==> src/rtl/rv_multicycle_core.sv <==
// rv_multicycle_core: multi-cycle RV32I/RV32E core (FETCH/DECODE/EXEC/WB/HALT); CPU_INSTRET_EN adds an instret counter.
// Latency: 4 cycles per instruction when imem_valid arrives in the first FETCH cycle, +1 per cycle imem_valid is low.
// Backpressure: FETCH holds imem_req and imem_addr until imem_valid; an illegal instruction parks the core in HALT until reset.
module rv_multicycle_core #(
  parameter int          NREGS    = 32,
  parameter logic [31:0] PC_RESET = 32'h0000_0000,
  parameter int          IMEM_AW  = 32
) (
  input  logic               clk,
  input  logic               rst_n,
  output logic               imem_req,
  output logic [IMEM_AW-1:0] imem_addr,
  input  logic               imem_valid,
  input  logic [31:0]        imem_rdata,
  input  logic [2:0]         dbg_sel,
  output logic [31:0]        dbg_data,
  output logic [3:0]         fr,
  output logic               halted
);

  localparam int         RW = $clog2(NREGS);
  localparam logic [5:0] NR = 6'(NREGS);

  if (NREGS != 32 && NREGS != 16) begin : g_bad_nregs
    $error("rv_multicycle_core: NREGS must be 32 or 16");
  end

  // One-hot codes double as the dbg_sel=7 view of the state.
  typedef enum logic [4:0] {
    S_FETCH  = 5'b00001,
    S_DECODE = 5'b00010,
    S_EXEC   = 5'b00100,
    S_WB     = 5'b01000,
    S_HALT   = 5'b10000
  } state_t;

  state_t      state, state_nxt;
  logic [31:0] pc, ir, a_q, b_q, f_q;
  logic [31:0] regs [NREGS];
  logic [31:0] instret;

  logic [6:0]  opcode, funct7;
  logic [2:0]  funct3;
  logic [4:0]  rd, rs1, rs2;
  logic        is_r, is_i, is_lui;
  logic        f7_ok, regs_ok, legal;
  logic [31:0] imm_i, lui_val, rd_a, rd_b;

  assign opcode  = ir[6:0];
  assign rd      = ir[11:7];
  assign funct3  = ir[14:12];
  assign rs1     = ir[19:15];
  assign rs2     = ir[24:20];
  assign funct7  = ir[31:25];
  assign is_r    = (opcode == 7'b0110011);
  assign is_i    = (opcode == 7'b0010011);
  assign is_lui  = (opcode == 7'b0110111);
  assign imm_i   = {{20{ir[31]}}, ir[31:20]};
  assign lui_val = {ir[31:12], 12'b0};

  // Only sub/sra (R) and srai (I) may carry funct7=0100000; shift immediates allow nothing else.
  always_comb begin
    f7_ok = 1'b1;
    if (is_r) begin
      f7_ok = (funct7 == 7'b0000000) ||
              (funct7 == 7'b0100000 && (funct3 == 3'b000 || funct3 == 3'b101));
    end else if (is_i && funct3 == 3'b001) begin
      f7_ok = (funct7 == 7'b0000000);
    end else if (is_i && funct3 == 3'b101) begin
      f7_ok = (funct7 == 7'b0000000) || (funct7 == 7'b0100000);
    end
  end

  assign regs_ok = ({1'b0, rd} < NR) &&
                   (!(is_r || is_i) || ({1'b0, rs1} < NR)) &&
                   (!is_r || ({1'b0, rs2} < NR));
  assign legal   = (is_r || is_i || is_lui) && f7_ok && regs_ok;

  assign rd_a = (rs1 == 5'd0) ? 32'h0 : regs[rs1[RW-1:0]];
  assign rd_b = (rs2 == 5'd0) ? 32'h0 : regs[rs2[RW-1:0]];

  logic [31:0] op_b, alu_y;
  logic [32:0] sum, diff;
  logic [4:0]  shamt;
  logic        alu_cf, alu_of;

  assign op_b  = is_r ? b_q : imm_i;
  assign sum   = {1'b0, a_q} + {1'b0, op_b};
  assign diff  = {1'b0, a_q} - {1'b0, op_b};
  assign shamt = op_b[4:0];

  always_comb begin
    alu_y  = 32'h0;
    alu_cf = 1'b0;
    alu_of = 1'b0;
    case (funct3)
      3'b000: begin
        if (is_r && funct7[5]) begin
          alu_y  = diff[31:0];
          alu_cf = diff[32];
          alu_of = (a_q[31] != op_b[31]) && (diff[31] != a_q[31]);
        end else begin
          alu_y  = sum[31:0];
          alu_cf = sum[32];
          alu_of = (a_q[31] == op_b[31]) && (sum[31] != a_q[31]);
        end
      end
      3'b001: alu_y = a_q << shamt;
      3'b010: alu_y = {31'b0, $signed(a_q) < $signed(op_b)};
      3'b011: alu_y = {31'b0, a_q < op_b};
      3'b100: alu_y = a_q ^ op_b;
      3'b101: alu_y = funct7[5] ? 32'($signed(a_q) >>> shamt) : (a_q >> shamt);
      3'b110: alu_y = a_q | op_b;
      default: alu_y = a_q & op_b;
    endcase
  end

  always_ff @(posedge clk) begin
    if (!rst_n) state <= S_FETCH;
    else        state <= state_nxt;
  end

  always_comb begin
    state_nxt = state;
    imem_req  = 1'b0;
    halted    = 1'b0;
    case (state)
      S_FETCH: begin
        imem_req = 1'b1;
        if (imem_valid) state_nxt = S_DECODE;
      end
      S_DECODE: state_nxt = legal ? S_EXEC : S_HALT;
      S_EXEC:   state_nxt = S_WB;
      S_WB:     state_nxt = S_FETCH;
      S_HALT:   halted    = 1'b1;
      default:  state_nxt = S_FETCH;
    endcase
  end

  always_ff @(posedge clk) begin
    if (!rst_n) begin
      pc  <= PC_RESET;
      ir  <= 32'h0;
      a_q <= 32'h0;
      b_q <= 32'h0;
      f_q <= 32'h0;
      fr  <= 4'h0;
      for (int i = 0; i < NREGS; i++) regs[i] <= 32'h0;
    end else begin
      case (state)
        S_FETCH: if (imem_valid) ir <= imem_rdata;
        S_DECODE: begin
          a_q <= rd_a;
          b_q <= rd_b;
        end
        S_EXEC: begin
          if (is_lui) begin
            f_q <= lui_val;
          end else begin
            f_q <= alu_y;
            fr  <= {alu_y == 32'h0, alu_cf, alu_of, alu_y[31]};
          end
        end
        S_WB: begin
          if (rd != 5'd0) regs[rd[RW-1:0]] <= f_q;
          pc <= pc + 32'd4;
        end
        default: ;
      endcase
    end
  end

`ifdef CPU_INSTRET_EN
  always_ff @(posedge clk) begin
    if (!rst_n)              instret <= 32'h0;
    else if (state == S_WB)  instret <= instret + 32'd1;
  end
`else
  assign instret = 32'h0;
`endif

  assign imem_addr = pc[IMEM_AW-1:0];

  always_comb begin
    dbg_data = 32'h0;
    case (dbg_sel)
      3'd0: dbg_data = pc;
      3'd1: dbg_data = ir;
      3'd2: dbg_data = f_q;
      3'd3: dbg_data = a_q;
      3'd4: dbg_data = b_q;
      3'd5: dbg_data = f_q;
      3'd6: dbg_data = instret;
      default: dbg_data = {27'b0, state};
    endcase
  end

endmodule

==> config.mk <==
export PLATFORM = asap7
export DESIGN_NAME = rv_multicycle_core
export DESIGN_NICKNAME = d
export VERILOG_FILES = /design/src/rtl/rv_multicycle_core.sv
export SDC_FILE = /design/constraint.sdc
export NUM_CORES = 2
export LEC_CHECK = 0
export BUFFER_PORTS_ARGS = -buffer_cell BUFx2_ASAP7_75t_R
export CORE_AREA = 1 1 44.4 44.6
export CORNER = TC
export DETAILED_ROUTE_END_ITERATION = 8
export DIE_AREA = 0 0 45.4 45.6
export GPL_ROUTABILITY_DRIVEN = 0
export PLACE_DENSITY = 0.92
export SYNTH_ARGS = -nofsm -noshare
export SYNTH_HDL_FRONTEND = slang
export SYNTH_SLANG_ARGS = --single-unit
==> constraint.sdc <==
# times in ps, capacitances in fF
create_clock -name clk -period 930 [get_ports clk]
set_input_delay 93 -clock clk [delete_from_list [all_inputs] [get_ports clk]]
set_output_delay 93 -clock clk [all_outputs]
set_load 10 [all_outputs]
==> flow_metrics.env <==
export IMPL_grt_max_degree=185
export IMPL_start_kind="register"
export IMPL_num_fill_cells=8520
export IMPL_timing_setup_critical_path_class="reg2reg"
export IMPL_final_util=0.630
export IMPL_fmax_ghz=1.10
export IMPL_finalMaxSlewViolations=320
export IMPL_drtIter0Drc=4246
export IMPL_yosysWarnings=1
export IMPL_critPathTopFamily="compound AO/OA/AOI/OAI gates"
export IMPL_worst_path_buf_inv=2
export IMPL_violations="slew limit"
export IMPL_rsz0062_at_grt="false"
export IMPL_dp_cells=9767
export IMPL_required_ps=1023
export IMPL_synth_top_area_share=0.284
export IMPL_worstPathArrival_ps=999
export IMPL_seq_power_share=0.419
export IMPL_cp_depth=25
export IMPL_die_y_um=45.6
export IMPL_netlist_top_cells_area="DFFHQNx1, OA211x2, OR3x1"
export IMPL_multi_input_area_um2=742
export IMPL_hold_class="in2reg"
export IMPL_cts_tree="done"
export IMPL_yosysSeqAreaShare=0.284
export IMPL_first_pass_iters=6
export IMPL_postSynth_asyncResetShare=0
export IMPL_routedWlPerCell_um=3.90
export IMPL_setup_viol=0
export IMPL_syn2layout_area_growth_pct=-0.917
export IMPL_synthSimpleGateAreaFrac=0.266
export IMPL_wl_m2_mm=8.79
export IMPL_synth_most_common_cell="OR3x1"
export IMPL_swShare=0.292
export IMPL_ys_ff_latch=1169
export IMPL_cp_slowest_cell="DFFHQNx1"
export IMPL_insertedDiodeCount=0
export IMPL_netlist_top_cell_by_area="DFFHQNx1"
export IMPL_p_clk_frac=0.360
export IMPL_numCtsBuffers=60
export IMPL_nets=9476
export IMPL_synth_distinct_cells=49
export IMPL_p_int_mw=2.57
export IMPL_rr_startpoint="ir[3]$_SDFFE_PN0P_"
export IMPL_grt_pass1_wl_mm=53.9
export IMPL_dieArea_um2=2070
export IMPL_ir_drop_v=0.00247
export IMPL_final_hold_viol_count=0
export IMPL_worstPathMaxFanout=49
export IMPL_synth_comb_area_leader="compound AO/OA/AOI/OAI gates"
export IMPL_drive_gt1_frac=0.246
export IMPL_worst_pin_slew_ps=413
export IMPL_core_um2=1880
export IMPL_final_cells=9885
export IMPL_r2r_cells=25
export IMPL_seqCellArea_um2=342
export IMPL_max_cap_violations=0
export IMPL_first_global_vias=89400
export IMPL_syn_inst=10200
export IMPL_ff2ff_setup_slack_ps=24
export IMPL_synthFlopType="DFFHQNx1"
export IMPL_routed_wl_mm=38.5
export IMPL_p_per_area_nw_per_um2=3060
export IMPL_timing_rr_end="fr[3]$_SDFFE_PN0P_"
export IMPL_ys_top_cells_by_count="OR3x1, DFFHQNx1, BUFx2"
export IMPL_slew_headroom=-0.291
export IMPL_cts_sinks=1169
export IMPL_endpoint_kind="register"
export IMPL_wl_m4_mm=9.04
export IMPL_wl_m3_mm=17.1
export IMPL_grt_usage=0.209
export IMPL_clk_pin_slew_ps=19
export IMPL_insertion_delay_ps=109
export IMPL_vias=105000
export IMPL_overflow=0
export IMPL_final_antenna_net_count=0
export IMPL_combPwrFrac=0.222
export IMPL_drcViolationCount=0
export IMPL_fp_dieW_um=45.4
export IMPL_cts_resized_gates=0
export IMPL_fin_hold_ws_ps=18.6
export IMPL_synth_avg_cell_area_um2=0.117
export IMPL_status="complete, but fails checks"
export IMPL_cp_common_cell="AO21x1"
export IMPL_viasPerCell=10.6
export IMPL_netlist_area_um2=1200
export IMPL_endpoint="fr[3]$_SDFFE_PN0P_"
export IMPL_cts_max_path_buffers=3
export IMPL_cts_htree_levels=2
export IMPL_post_route_min_period_ps=906
export IMPL_synthAdderAreaFrac=0.00478
export IMPL_worstSetupStartpoint="ir[3]$_SDFFE_PN0P_"
export IMPL_ios=108
export IMPL_synth_xor_area_frac=0.00549
export IMPL_fin_tns_setup_ps=0
export IMPL_cts_setup_buffers=0
export IMPL_synth_compound_area_frac=0.342
export IMPL_port_buffers=105
export IMPL_p_switching_mw=1.06
export IMPL_leakagePower_nw=1170
export IMPL_num_rows=161
export IMPL_skew_ps=17.3
export IMPL_cts_root_buf="BUFx16f"
export IMPL_period_share=0.974
export IMPL_crit_path_max_incr_delay_ps=73
export IMPL_initial_core_util=0.636
export IMPL_dpl_hpwl_mm=24.0
-- stage by stage --
stage	area, um^2	power [mW]	worst slack [ps]
after floorplan	1200	2.23	72.6
after global placement	1150	2.32	65.3
after detailed placement	1150	2.33	57.1
after CTS	1190	3.57	44.5
after global routing	1190	3.65	22.9
final	1190	3.63	24.0
-- cell type report --
cell class / count / area share
well taps: 403 / 0.00990
repair buffers: 316 / 0.0249
clock buffers: 95 / 0.0262
tie cells: 2 / 0.0000737
flip-flops and latches: 1169 / 0.288
clock inverters: 14 / 0.00230
inverters: 648 / 0.0242
multi-input cells: 7238 / 0.625
-- state kept, by name, summed over array words and instances (netlist names), named ones only --
| name | count |
|---|---|
| state | 5 |
| b_q | 32 |
| a_q | 32 |
| regs | 992 |
| imem_addr | 30 |
| ir | 32 |
| f_q | 32 |
| fr | 4 |
-- metal layers --
layer,up-vias,GRT usage,share of wire
M7,-,0.00535,0.0031
M6,39,0.00722,0.010
M5,286,0.0964,0.079
M4,2540,0.117,0.23
M3,14200,0.398,0.44
M2,53000,0.417,0.23
M1,35000,-,-
-- cell families after synthesis --
kind of cell | Yosys count
XOR/XNOR | 41
AO/OA/AOI/OAI | 3569
other | 1
flip-flops | 1169
adder cells (fa/ha/maj) | 42
AND/OR/NAND/NOR | 3586
buffers and inverters | 1831
-- worst min-delay path by stage --
| stage | startpoint | end | cells after the start |
|---|---|---|---|
| 2_1_floorplan | regs[11][0]$_SDFFCE_PN0P_ | regs[11][0]$_SDFFCE_PN0P_ | 2 |
| 4_1_cts | imem_rdata[6] | ir[6]$_SDFFE_PN0P_ | 2 |
| 3_3_place_gp | regs[7][19]$_SDFFCE_PN0P_ | regs[7][19]$_SDFFCE_PN0P_ | 2 |
| 3_5_place_dp | regs[15][10]$_SDFFCE_PN0P_ | regs[15][10]$_SDFFCE_PN0P_ | 2 |
| 5_1_grt | imem_rdata[19] | register | 2 |
| 6_report | imem_rdata[19] | register | 2 |
-- cell usage in the layout, fill, tap and decap left out, types with 44 or more instances in the layout --
master / count
OR3x1: 1506
OA211x2: 1151
DFFHQNx1: 1129
OAI21x1: 1009
NAND2x1: 998
AO21x1: 716
INVx1: 637
AND2x2: 293
NOR2x1: 258
AND3x1: 209
BUFx3: 167
BUFx2: 125
OA21x2: 107
AO32x1: 99
AOI21x1: 96
OR4x1: 93
OR2x2: 84
AND4x1: 81
OAI22x1: 78
OA22x2: 68
BUFx24: 63
AO221x1: 54
AOI211x1: 44
-- what timing repair did --
action,in CTS,in global routing
hold buffers,6,0
endpoints found under the setup margin,0,0
endpoints found under the hold margin,6,0
-- power by group through the flow --
| stage | Clock [mW] | Combinational, mW | Sequential, mW |
|---|---|---|---|
| 5_1_grt | 1.33 | 0.802 | 1.52 |
| 3_5_place_dp | 0 | 0.758 | 1.57 |
| 3_3_place_gp | 0 | 0.748 | 1.57 |
| 2_1_floorplan | 0 | 0.670 | 1.56 |
| 6_report | 1.30 | 0.804 | 1.52 |
| 4_1_cts | 1.29 | 0.760 | 1.52 |
Note: power is estimated with default switching activity, not from simulation.
